`src/rtl/key_event_controller_if.sv`:
```
// Key-event stream: head-of-queue event offered by the controller, accepted by the consumer.
interface key_event_controller_if #(
  parameter int KW = 2
);
  logic          ev_valid;
  logic [KW-1:0] ev_key;
  logic          ev_press;
  logic          ev_ready;

  modport master (output ev_valid, ev_key, ev_press, input ev_ready);
  modport slave  (input ev_valid, ev_key, ev_press, output ev_ready);
endinterface

```
`src/rtl/key_event_controller.sv`:
```
// Multi-key debouncer: one shared prescaler and one time-multiplexed stability checker
// scanning all keys, emitting press/release events through a small FWFT queue.
module key_event_controller #(
  parameter int N_KEYS       = 4,
  parameter int TICK_DIV     = 65536,
  parameter int STABLE_TICKS = 3,
  parameter int FIFO_DEPTH   = 4,
  localparam int KW = (N_KEYS > 1) ? $clog2(N_KEYS) : 1
) (
  input  logic                   clk,
  input  logic                   rst,
  input  logic [N_KEYS-1:0]      key_in,
  output logic [N_KEYS-1:0]      key_level,
  key_event_controller_if.master ev,
  output logic                   overflow,
  input  logic                   clear_ovf
);
  localparam int TW = $clog2(TICK_DIV);
  localparam int CW = $clog2(STABLE_TICKS + 1);
  localparam int AW = $clog2(FIFO_DEPTH);
  localparam int EW = KW + 1;

  typedef enum logic {IDLE, SCAN} state_t;

  logic [N_KEYS-1:0] sync1, sync2;
  logic [TW-1:0]     tick_cnt;
  logic              tick;
  state_t            state, state_nx;
  logic [KW-1:0]     idx;
  logic [CW-1:0]     cnt [N_KEYS];
  logic [N_KEYS-1:0] visit;
  logic              push, push_press;

  logic [EW-1:0]     mem [FIFO_DEPTH];
  logic [AW:0]       wptr, rptr;
  logic              empty, full, pop, accept;
  logic [EW-1:0]     head;
  logic [KW-1:0]     hold_key;
  logic              hold_press;

  always_ff @(posedge clk or negedge rst) begin
    if (!rst) begin
      sync1 <= '0;
      sync2 <= '0;
    end else begin
      sync1 <= key_in;
      sync2 <= sync1;
    end
  end

  assign tick = (tick_cnt == TW'(TICK_DIV - 1));

  always_ff @(posedge clk or negedge rst) begin
    if (!rst) tick_cnt <= '0;
    else      tick_cnt <= tick ? '0 : tick_cnt + TW'(1);
  end

  always_ff @(posedge clk or negedge rst) begin
    if (!rst) begin
      state <= IDLE;
      idx   <= '0;
    end else begin
      state <= state_nx;
      // idx parks at 0 while idle, so the first scan visit is always key 0
      idx   <= (state == SCAN) ? idx + KW'(1) : '0;
    end
  end

  always_comb begin
    state_nx   = state;
    visit      = '0;
    push       = 1'b0;
    push_press = 1'b0;
    case (state)
      IDLE:    if (tick) state_nx = SCAN;
      SCAN:    if (idx == KW'(N_KEYS - 1)) state_nx = IDLE;
      default: state_nx = IDLE;
    endcase
    for (int unsigned i = 0; i < N_KEYS; i++) begin
      if (state == SCAN && idx == KW'(i)) begin
        visit[i] = 1'b1;
        if (sync2[i] != key_level[i] && cnt[i] == CW'(STABLE_TICKS - 1)) begin
          push       = 1'b1;
          push_press = sync2[i];
        end
      end
    end
  end

  always_ff @(posedge clk or negedge rst) begin
    if (!rst) begin
      key_level <= '0;
      for (int unsigned i = 0; i < N_KEYS; i++) cnt[i] <= '0;
    end else begin
      for (int unsigned i = 0; i < N_KEYS; i++) begin
        if (visit[i]) begin
          if (sync2[i] == key_level[i]) begin
            cnt[i] <= '0;
          end else if (cnt[i] == CW'(STABLE_TICKS - 1)) begin
            key_level[i] <= sync2[i];
            cnt[i]       <= '0;
          end else begin
            cnt[i] <= cnt[i] + CW'(1);
          end
        end
      end
    end
  end

  assign empty  = (wptr == rptr);
  assign full   = (wptr[AW] != rptr[AW]) && (wptr[AW-1:0] == rptr[AW-1:0]);
  assign pop    = !empty && ev.ev_ready;
  assign accept = push && (!full || pop);
  assign head   = mem[rptr[AW-1:0]];

  always_ff @(posedge clk) begin
    if (accept) mem[wptr[AW-1:0]] <= {idx, push_press};
  end

  always_ff @(posedge clk or negedge rst) begin
    if (!rst) begin
      wptr       <= '0;
      rptr       <= '0;
      hold_key   <= '0;
      hold_press <= 1'b0;
      overflow   <= 1'b0;
    end else begin
      if (accept) wptr <= wptr + (AW+1)'(1);
      if (pop) begin
        rptr       <= rptr + (AW+1)'(1);
        hold_key   <= head[EW-1:1];
        hold_press <= head[0];
      end
      if (push && !accept) overflow <= 1'b1;
      else if (clear_ovf)  overflow <= 1'b0;
    end
  end

  // When empty, the output holds the last popped event rather than a stale slot
  always_comb begin
    ev.ev_valid = !empty;
    ev.ev_key   = empty ? hold_key   : head[EW-1:1];
    ev.ev_press = empty ? hold_press : head[0];
  end
endmodule

```
`src/flat_wrapper.sv`:
```
// flat-port wrapper written by rule: the top's interface ports become plain ports
module key_event_controller_flat 
#(
  parameter int N_KEYS       = 4,
  parameter int TICK_DIV     = 65536,
  parameter int STABLE_TICKS = 3,
  parameter int FIFO_DEPTH   = 4,
  localparam int KW = (N_KEYS > 1) ? $clog2(N_KEYS) : 1
)
  (clk, rst, key_in, key_level, overflow, clear_ovf, ev_ev_valid, ev_ev_key, ev_ev_press, ev_ev_ready);
  key_event_controller_if #(.KW((2))) ev_i ();
  input  logic clk;
  input  logic rst;
  input  logic [N_KEYS-1:0] key_in;
  output logic [N_KEYS-1:0] key_level;
  output logic overflow;
  input  logic clear_ovf;
  output wire logic [$bits(ev_i.ev_valid)-1:0] ev_ev_valid;
  output wire logic [$bits(ev_i.ev_key)-1:0] ev_ev_key;
  output wire logic [$bits(ev_i.ev_press)-1:0] ev_ev_press;
  input wire logic [$bits(ev_i.ev_ready)-1:0] ev_ev_ready;
  assign ev_ev_valid = ev_i.ev_valid;
  assign ev_ev_key = ev_i.ev_key;
  assign ev_ev_press = ev_i.ev_press;
  assign ev_i.ev_ready = ev_ev_ready;
  key_event_controller #(.N_KEYS(N_KEYS), .TICK_DIV(TICK_DIV), .STABLE_TICKS(STABLE_TICKS), .FIFO_DEPTH(FIFO_DEPTH)) u_core (.clk(clk), .rst(rst), .key_in(key_in), .key_level(key_level), .ev(ev_i), .overflow(overflow), .clear_ovf(clear_ovf));
endmodule
```
`config.mk`:
```
export PLATFORM = asap7
export DESIGN_NAME = key_event_controller_flat
export DESIGN_NICKNAME = d
export VERILOG_FILES = /design/src/rtl/key_event_controller_if.sv /design/src/rtl/key_event_controller.sv /design/src/flat_wrapper.sv
export SDC_FILE = /design/constraint.sdc
export NUM_CORES = 1
export LEC_CHECK = 0
export BUFFER_PORTS_ARGS = -buffer_cell BUFx3_ASAP7_75t_R
export CAP_MARGIN = 20
export CORE_ASPECT_RATIO = 1.75
export CORE_MARGIN = 1
export CORE_UTILIZATION = 40
export CORNER = BC
export DETAILED_ROUTE_END_ITERATION = 12
export RECOVER_POWER = 100
export SETUP_SLACK_MARGIN = 50.0
export SLEW_MARGIN = 20
export SYNTH_ARGS = -nofsm -noshare
export SYNTH_HDL_FRONTEND = slang
export SYNTH_SLANG_ARGS = --single-unit
```
`constraint.sdc`:
```
# times in ps, capacitances in fF
create_clock -name clk -period 305 [get_ports clk]
set_clock_uncertainty 15 [all_clocks]
set_input_delay 61 -clock clk [delete_from_list [all_inputs] [get_ports clk]]
set_output_delay 61 -clock clk [all_outputs]
set_load 0.5 [all_outputs]
```
==> results of run 1 <==
[state kept, by name (all words and copies together) (netlist names), 2 cells and up]
signal            flops
u_core.rptr           3
u_core.mem           12
u_core.sync1          4
u_core.wptr           3
u_core.tick_cnt      16
u_core.key_level      4
u_core.sync2          4
u_core.cnt            8
u_core.hold_key       2
u_core.idx            2
[worst max-delay path, cell delays in order (launching register included)]
cell and delay, ps:
DFFASRHQNx1 51, XNOR2x2 26, AND3x1 26, INVx1 21, OA21x2 22, BUFx2 13
[kinds of logic after synthesis]
family | count (synthesis) | synth area share [%]
xor+xnor | 24 | 9.22
flops | 61 | 52.9
simple gates | 82 | 18.1
buf+inv | 42 | 4.79
other cells | 1 | 0.105
compound gates | 56 | 14.9
[layout by cell type (no fill, tap or decap), types with 2 or more instances in the layout]
master	netlist	final
OAI21x1	10	10
BUFx2	4	22
AND4x1	2	2
BUFx6f	0	2
TIEHIx1	1	49
XNOR2x2	11	11
OA21x2	21	21
INVx1	37	36
OR4x2	2	2
OA211x2	6	6
AOI21x1	4	4
BUFx12	0	3
OR2x2	7	7
OR3x1	15	15
NAND2x1	23	23
OR4x1	4	4
AND3x1	4	4
NOR2x1	9	9
BUFx4	0	9
DFFASRHQNx1	49	49
XOR2x2	13	13
AO21x1	10	10
OR3x4	3	3
AND2x2	9	9
BUFx8	0	3
OR5x1	3	3
DFFHQNx1	12	12
BUFx3	1	11
[cell type report]
cell class                      count  area (um2)  share of cell area (%)
Multi-Input combinational cell    162        17.6                    34.3
Clock inverter                      1      0.0729                   0.142
Sequential cell                    61        22.1                    42.9
Tie cell                           49        2.14                    4.17
Inverter                           37        1.63                    3.18
Tap cell                           98        2.86                    5.56
Timing Repair Buffer               35        2.86                    5.56
Clock buffer                       15        2.14                    4.17
[per-layer routing]
layer | up-vias | part of all wire [%] | global-route usage, %
M7 | - | 0 | 0
M6 | 0 | 0 | 0
M5 | 0 | 3.6 | 2.69
M4 | 23 | 3.4 | 1.64
M3 | 52 | 61 | 14.1
M2 | 1393 | 32 | 8.56
M1 | 1003 | - | -
[repair_timing]
action | 4_1_cts | 5_1_grt
setup buffers | 9 | 3
hold buffers | 4 | 0
setup endpoints to repair | 7 | 6
gates resized for setup | 6 | 2
endpoints found under the hold margin | 4 | 0
cloned | 0 | 0
pin swaps | 3 | 3
[final timing paths]
check / end / startpoint / cells past startpoint
max: ev_ev_press / u_core.rptr[0] / 5
min reg2reg: u_core.sync2[3] / u_core.sync1[3] / 1
min: u_core.sync1[1] / key_in[1] / 2
max in group asynchronous: u_core.tick_cnt[7] / rst / 1
min in group asynchronous: u_core.hold_key[0] / rst / 1
max reg2reg: u_core.wptr[2] / u_core.idx[0] / 6
[power by group through the flow]
stage | Combinational [mW] | Clock [mW] | Sequential, mW
6_report | 0.211 | 0.288 | 0.263
3_5_place_dp | 0.197 | 0 | 0.272
5_1_grt | 0.221 | 0.302 | 0.264
3_3_place_gp | 0.196 | 0 | 0.272
4_1_cts | 0.218 | 0.292 | 0.263
2_1_floorplan | 0.157 | 0 | 0.268
[metrics by stage]
stage | cell area [um2] | utilization [%] | worst slack (ps) | power [mW] | std cells
floorplan | 43.8 | - | 44.7 | 0.425 | 314
global placement | 48.0 | 47.3 | 38.5 | 0.468 | 426
detailed placement | 48.0 | 47.3 | 34.4 | 0.469 | 426
CTS | 51.5 | 50.7 | 31.1 | 0.774 | 455
global route | 51.4 | 50.7 | 14.4 | 0.787 | 458
finish | 51.4 | 50.7 | 23.3 | 0.762 | 458
==> flow_metrics.env, run 1 <==
export IMPL_ys_seq_area_share_pct=52.9
export IMPL_cts_sinks=61
export IMPL_io_pins=17
export IMPL_cap_violations=0
export IMPL_yosysMostFrequentCell="DFFASRHQNx1"
export IMPL_yosys_top_cells_count="49 x DFFASRHQNx1, 37 x INVx1, 23 x NAND2x1"
export IMPL_rrSetupSlack_ps=50
export IMPL_cts_root_buf="BUFx4"
export IMPL_synth_ff_type="DFFASRHQNx1"
export IMPL_worstPathMaxFanout=6
export IMPL_num_vias=2471
export IMPL_coreArea_um2=101
export IMPL_drv_slew=0
export IMPL_dieArea_um2=151
export IMPL_ys_warn_count=1
export IMPL_grtUsageTotal_pct=5.64
export IMPL_cts_max_level=3
export IMPL_viasPerCell=5.40
export IMPL_clock_path_buffers=2
export IMPL_cts_tree="done"
export IMPL_drc=0
export IMPL_tns_ps=0
export IMPL_fillers=537
export IMPL_whs_ps=9.98
export IMPL_min_period_ps=282
export IMPL_p_sw_share_pct=27.2
export IMPL_numCtsBuffers=9
export IMPL_synthArstFlopShare_pct=80.3
export IMPL_io_buffers=16
export IMPL_finalCritPeriodShare_pct=92.3
export IMPL_tightest_slew_ps=162
export IMPL_power_density_nw_per_um2=14800
export IMPL_initial_core_util_pct=41.1
export IMPL_seqPwrFrac_pct=34.5
export IMPL_first_pass_iters=2
export IMPL_route_m3_wl_um=392
export IMPL_drt_iter0_markers=23
export IMPL_criticalPathCategory="flip-flop to output port"
export IMPL_wl_um=643
export IMPL_wl_m2_um=204
export IMPL_synth_top_area_share_pct=44.5
export IMPL_grt_overflow=0
export IMPL_fmax_ghz=3.55
export IMPL_antenna_left=0
export IMPL_synth_ff_latch_count=61
export IMPL_cell_internal_pwr_uw=555
export IMPL_status="completed"
export IMPL_worstSetupEndpointType="output port"
export IMPL_setup_violations=0
export IMPL_hold_class="input port to flip-flop"
export IMPL_finalHoldViolCount=0
export IMPL_wl_m4_um=22
export IMPL_p_clk_share_pct=37.8
export IMPL_fin_nets=363
export IMPL_path_clk_slew_ps=15
export IMPL_syn_cell_area_um2=41.7
export IMPL_synthDistinctLibCells=30
export IMPL_wl_per_cell_um=1.40
export IMPL_die_h_um=15.5
export IMPL_hpwl_um=491
export IMPL_clk_latency_ps=46
export IMPL_p_switching_uw=207
export IMPL_worst_ep_arrival_time_ps=206
export IMPL_yosysTopAreaCell="DFFASRHQNx1"
export IMPL_place_gp_congestion=0.526
export IMPL_num_rows=49
export IMPL_drive_gt1_share_pct=35.3
export IMPL_syn2layout_area_growth_pct=23.2
export IMPL_grt_start_max_net_pins=50
export IMPL_vdd_ir_drop_max_uv=2470
export IMPL_synth_area_leaders="DFFASRHQNx1 44%, DFFHQNx1 8.4%, OA21x2 5.1%"
export IMPL_die_x_um=9.72
export IMPL_leakage_nw=27.5
export IMPL_critPathLaunchType="flip-flop"
export IMPL_grt_pass1_wl_um=1080
export IMPL_relSlewSlack_pct=49.5
export IMPL_rsz0062_at_grt="yes"
export IMPL_crit_required_ps=229
export IMPL_combPwrFrac_pct=27.7
export IMPL_grt_pass1_vias=2462
export IMPL_diodes=0
export IMPL_netlist_instances=266
export IMPL_postSynthAreaPerCell_um2=0.157
No activity file was read; power rests on OpenSTA's default activity.
==> inputs of run 2 (changes only) <==
CELL_PAD_IN_SITES_DETAIL_PLACEMENT = 1   (was default)
CELL_PAD_IN_SITES_GLOBAL_PLACEMENT = 1   (was default)
PLACE_DENSITY = 0.72   (was default)
REMOVE_ABC_BUFFERS = 1   (was default)
==> run 2 against run 1 <==
Effect of this change: flip-flop and latch count is the same; clock power shrank 15%; non-clock buffer count grew 8; sequential share of layout area shrank 0.18 points; first-iteration DRC count grew 13%; final area grew 0.43%; core utilization grew 0.22 points; sequential power is essentially flat; critical path depth is the same; global-route usage grew 0.36 points; setup slack lost 0.94 ps; critical endpoint unchanged; largest power group is now registers.
==> flow_metrics.env, run 2 (synthesized netlist as in run 1, its figures left out) <==
export IMPL_viasPerCell=5.49
export IMPL_rsz0062_at_grt="yes"
export IMPL_dieArea_um2=151
export IMPL_tightest_slew_ps=162
export IMPL_crit_required_ps=229
export IMPL_finalCritPeriodShare_pct=92.7
export IMPL_coreArea_um2=101
export IMPL_worst_ep_arrival_time_ps=207
export IMPL_crit_chain="XNOR2x2, AND3x1, INVx1, OA21x2, BUFx2"
export IMPL_fillers=663
export IMPL_place_inst=428
export IMPL_cts_root_buf="BUFx4"
export IMPL_crit_buf_inv=2
export IMPL_numCtsBuffers=9
export IMPL_grt_overflow=0
export IMPL_grtUsageTotal_pct=5.99
export IMPL_cts_max_level=3
export IMPL_min_period_ps=283
export IMPL_wl_per_cell_um=1.48
export IMPL_status="completed"
export IMPL_design_area_um2=51.6
export IMPL_die_x_um=9.72
export IMPL_worstSetupEndpointType="output port"
export IMPL_num_rows=49
export IMPL_fmax_ghz=3.54
export IMPL_grt_pass1_wl_um=1160
export IMPL_first_pass_iters=2
export IMPL_cp_top_family="flip-flops"
export IMPL_final_cell_mix="49 x DFFASRHQNx1, 49 x TIEHIx1, 35 x INVx1"
export IMPL_antenna_left=0
export IMPL_power_density_nw_per_um2=14200
export IMPL_drive_gt1_share_pct=36.8
export IMPL_criticalPathCategory="flip-flop to output port"
export IMPL_initial_core_util_pct=41.1
export IMPL_die_h_um=15.5
export IMPL_relSlewSlack_pct=49.4
export IMPL_crit_slowest_cell="DFFASRHQNx1"
export IMPL_drt_iter0_markers=26
export IMPL_total_power_uw=734
export IMPL_worstPathMaxFanout=6
export IMPL_clk_latency_ps=45
export IMPL_fin_nets=371
export IMPL_tns_ps=0
export IMPL_cts_tree="done"
export IMPL_io_pins=17
export IMPL_grt_pass1_vias=2545
export IMPL_num_vias=2551
export IMPL_clock_path_buffers=2
export IMPL_final_util_pct=50.9
export IMPL_wl_um=690
export IMPL_finalHoldViolCount=0
export IMPL_drv_slew=0
export IMPL_diodes=0
export IMPL_hold_class="input port to flip-flop"
export IMPL_place_area_um2=48.2
export IMPL_cap_violations=0
export IMPL_largest_register="u_core.tick_cnt"
export IMPL_vdd_ir_drop_max_uv=2610
export IMPL_grt_start_max_net_pins=50
export IMPL_io_buffers=16
export IMPL_critPathLaunchType="flip-flop"
export IMPL_leakage_nw=27.8
export IMPL_syn2layout_area_growth_pct=23.7
export IMPL_hpwl_um=506
export IMPL_slowest_delay_ps=51
export IMPL_layout_cells_non_filler=465
export IMPL_path_clk_slew_ps=14
export IMPL_largest_reg_flops=16
export IMPL_cts_sinks=61
export IMPL_drc=0
export IMPL_place_gp_congestion=0.519
export IMPL_setup_violations=0
## run 2: changes by cell type in the layout (fill, tap and decap cells not counted), sizes merged
cell	change
INV	-1
BUF	+8
## run 2: through the flow
stage	setup WS [ps]	hold slack, ps
detailed placement	24.1	16.4
floorplan	31.8	15.8
global placement	29.9	15.9
global route	13.1	7.31
CTS	31.8	8.56
finish	22.4	10.8
## run 2: layer usage
metal / wire [um] / global-route usage [%] / part of all wire [%]
M2: 230 / 10.4 / 33
M3: 413 / 14.0 / 60
M4: 26 / 1.75 / 3.8
M5: 20 / 2.74 / 2.9
M6: 0 / 0 / 0
M7: 0 / 0 / 0
## run 2: path summary, 6_finish.rpt
path | from | end | slack (ps) | cells past startpoint
max reg2reg | u_core.sync2[1] | u_core.wptr[2] | 51 | 6
max | u_core.rptr[1] | ev_ev_press | 22 | 5
min reg2reg | u_core.sync1[0] | u_core.sync2[0] | 17 | 1
min in group asynchronous | rst | u_core.sync1[0] | 30 | 1
max in group asynchronous | rst | u_core.tick_cnt[9] | 212 | 1
min | key_in[3] | u_core.sync1[3] | 11 | 2
## run 2: power breakdown
part | internal, mW | switching (mW)
registers | 0.248 | 0.0152
logic | 0.134 | 0.0909
clock network | 0.144 | 0.101
total | 0.526 | 0.207
## run 2: final cells by class
type	instances	area [um2]	area share, %
Tap cell	98	2.86	5.54
Sequential cell	61	22.1	42.8
Multi-Input combinational cell	162	17.6	34.1
Inverter	37	1.65	3.19
Timing Repair Buffer	43	3.46	6.69
Tie cell	49	2.14	4.15
Clock buffer	15	1.82	3.53
## run 2: repair_timing
action                                  CTS  global route
hold buffers                              4             0
setup buffers                            12             5
endpoints found under the setup margin    9             6
endpoints found under the hold margin     4             0
pin swaps                                 4             4
gates resized for setup                   5             4
cloned                                    0             1
## run 2: worst register-to-register path, stage delays in order, from the launching register on
cell	delay, ps
DFFASRHQNx1	50
XNOR2x2	30
OR5x1	44
OA21x2	24
AO211x2	32
NOR2x1	22
XNOR2x2	25
==> inputs of run 3 (changes only) <==
ABC_AREA = 1   (was default)
==> run 3 against run 2 <==
Effect of this change: first-iteration DRC count fell by 15%; global-route usage up 0.47 points; final cell count grew 7.7%; core utilization shrank 2.9 points; combinational power down 55%; hold slack worse by 1.7 ps; die area increased by 8.9%; clock power is 2% higher; non-clock buffer count decreased by 13; flip-flop and latch count unchanged; count of clock-buffer cells in the layout shrank 1; sequential power down 10%.
==> flow_metrics.env, run 3 <==
export IMPL_initial_core_util_pct=40.7
export IMPL_synth_compound_area_share_pct=12.4
export IMPL_numCtsBuffers=9
export IMPL_power_density_nw_per_um2=10800
export IMPL_num_rows=52
export IMPL_io_pins=17
export IMPL_synth_ff_latch_count=61
export IMPL_crit_chain="XOR2x2, NOR2x1, NAND2x2, NOR2x1, AO21x1, BUFx2"
export IMPL_grt_overflow=0
export IMPL_grt_pass1_wl_um=1310
export IMPL_diodes=0
export IMPL_coreArea_um2=114
export IMPL_final_cell_mix="55 x INVx1, 49 x DFFASRHQNx1, 49 x TIEHIx1"
export IMPL_hpwl_um=596
export IMPL_vdd_ir_drop_max_uv=2850
export IMPL_crit_slowest_cell="DFFASRHQNx1"
export IMPL_worst_ep_arrival_time_ps=211
export IMPL_synth_simple_gate_area_share_pct=24.1
export IMPL_cts_max_level=3
export IMPL_cts_sinks=61
export IMPL_clk_latency_ps=46
export IMPL_synthXorXnorAreaFrac_pct=8.39
export IMPL_synthDistinctLibCells=32
export IMPL_cts_root_buf="BUFx4"
export IMPL_whs_ps=9.11
export IMPL_grt_start_max_net_pins=50
export IMPL_final_util_pct=48.0
export IMPL_grtUsageTotal_pct=6.47
export IMPL_crit_buf_inv=1
export IMPL_min_path_cells=2
export IMPL_status="completed"
export IMPL_antenna_left=0
export IMPL_cts_tree="done"
export IMPL_fin_nets=400
export IMPL_tightest_slew_ps=164
export IMPL_die_h_um=16.2
export IMPL_slowest_delay_ps=58
export IMPL_io_buffers=16
export IMPL_grt_pass1_vias=2851
export IMPL_largest_reg_flops=16
export IMPL_yosysMostFrequentCell="INVx1"
export IMPL_largest_register="u_core.tick_cnt"
export IMPL_cap_violations=0
export IMPL_drive_gt1_share_pct=21.7
export IMPL_criticalPathCategory="flip-flop to output port"
export IMPL_viasPerCell=5.37
export IMPL_finalCritPeriodShare_pct=94.1
export IMPL_drc=0
export IMPL_dieArea_um2=164
export IMPL_crit_top_cell="NOR2x1"
export IMPL_first_pass_iters=2
export IMPL_wl_um=778
export IMPL_min_period_ps=287
export IMPL_fmax_ghz=3.48
export IMPL_synth_comb_area_leader="simple AND/OR/NAND/NOR gates"
export IMPL_synthAdderAreaFrac_pct=0
export IMPL_drv_slew=0
export IMPL_r2r_end="u_core.mem[1][2]"
export IMPL_synth_top_area_share_pct=40.2
export IMPL_yosysTopAreaCell="DFFASRHQNx1"
export IMPL_synth_ff_type="DFFASRHQNx1"
export IMPL_hold_end="u_core.sync1[1]"
export IMPL_ys_seq_area_share_pct=47.7
export IMPL_clock_path_buffers=2
export IMPL_cp_top_family="flip-flops"
export IMPL_worstSetupEndpointType="output port"
export IMPL_drt_iter0_markers=22
export IMPL_ys_warn_count=1
export IMPL_rsz0062_at_grt="yes"
export IMPL_yosys_top_cells_count="52 x INVx1, 49 x DFFASRHQNx1, 44 x NOR2x1"
export IMPL_crit_required_ps=229
export IMPL_syn2layout_area_growth_pct=18.1
export IMPL_rrSetupSlack_ps=23
export IMPL_final_common_cell="INVx1"
export IMPL_setup_violations=0
export IMPL_syn_cell_area_um2=46.2
export IMPL_rr_worst_depth=8
export IMPL_leakage_nw=27.2
export IMPL_reg2reg_from="u_core.idx[1]"
export IMPL_hp_start="key_in[1]"
export IMPL_hold_class="input port to flip-flop"
export IMPL_synthArstFlopShare_pct=80.3
export IMPL_place_gp_congestion=0.533
export IMPL_path_clk_slew_ps=17
export IMPL_relSlewSlack_pct=48.8
export IMPL_die_x_um=10.1
export IMPL_worstPathMaxFanout=8
export IMPL_wl_per_cell_um=1.55
export IMPL_synth_area_leaders="DFFASRHQNx1 40%, NOR2x1 8.3%, DFFHQNx1 7.6%"
export IMPL_num_vias=2690
export IMPL_fillers=747
export IMPL_postSynthAreaPerCell_um2=0.150
export IMPL_finalHoldViolCount=0
export IMPL_netlist_instances=308
export IMPL_critPathLaunchType="flip-flop"
export IMPL_tns_ps=0
## run 3: cell types whose count changed after synthesis, moves of 7 or more
| cell | previous run | this run |
|---|---|---|
| NOR2x1 | 9 | 44 |
| OAI21x1 | 10 | 17 |
| NOR3x1 | 0 | 9 |
| INVx1 | 37 | 52 |
| OA21x2 | 21 | 1 |
| AND3x1 | 4 | 12 |
| AO21x1 | 10 | 19 |
| OR3x1 | 15 | 0 |
| XNOR2x2 | 11 | 4 |
## run 3: what timing repair did
action,CTS,global route
pin swaps,2,0
setup buffers,6,1
resized for setup,0,1
hold buffers,4,1
endpoints found under the setup margin,14,4
endpoints found under the hold margin,4,1
## run 3: layout make-up
cell class	instances	area [um2]	share of cell area (%)
Sequential cell	61	22.1	40.4
Multi-Input combinational cell	183	20.4	37.4
Tap cell	104	3.03	5.55
Inverter	58	2.60	4.75
Timing Repair Buffer	30	2.46	4.51
Tie cell	49	2.14	3.92
Clock buffer	14	1.71	3.12
Clock inverter	2	0.160	0.294
## run 3: report_power, final
| part | switching (mW) | internal, mW | leakage [nW] |
|---|---|---|---|
| Combinational | 0.0585 | 0.0428 | 18.5 |
| Sequential | 0.00996 | 0.227 | 7.21 |
| Clock | 0.111 | 0.141 | 1.49 |
| Total | 0.179 | 0.411 | 27.2 |
## run 3: logic make-up after synthesis
| family | after synthesis |
|---|---|
| compound gates | 53 |
| other cells | 1 |
| xor+xnor | 24 |
| flops | 61 |
| simple gates | 106 |
| buf+inv | 63 |
## run 3: routing by layer
metal	routed length, um	global-route usage, %
M7	0	0
M2	238	10.5
M6	0	0
M4	32	1.97
M3	489	16.0
M5	19	2.33
## run 3: per-stage QoR
stage	total power, mW	cell area [um2]	worst slack, ps	std cells
6_report	0.590	54.6	18.0	501
5_1_grt	0.608	54.6	9.13	501
4_1_cts	0.592	55.1	19.2	499
3_5_place_dp	0.343	52.3	41.7	473
3_3_place_gp	0.342	52.3	45.8	473
2_1_floorplan	0.320	47.7	46.7	351
## run 3: worst register-to-register path: stages (launching register included)
cell and delay [ps]:
DFFASRHQNx1 59, INVx1 38, NOR3x1 35, NAND3x2 24, NAND2x1 11, OAI21x1 10, BUFx2 40, NOR3x1 32
NOR2x2 9
## run 3: worst max-delay path by stage
stage / endpoint / slack [ps] / startpoint / cells after the start
CTS: ev_ev_key[1] / 19 / u_core.rptr[1] / 6
detailed placement: u_core.mem[1][2] / 42 / u_core.state / 7
floorplan: u_core.mem[1][2] / 47 / u_core.state / 6
finish: ev_ev_key[1] / 18 / u_core.rptr[1] / 6
global placement: u_core.mem[1][2] / 46 / u_core.state / 7
global route: ev_ev_key[1] / 9 / u_core.rptr[1] / 6
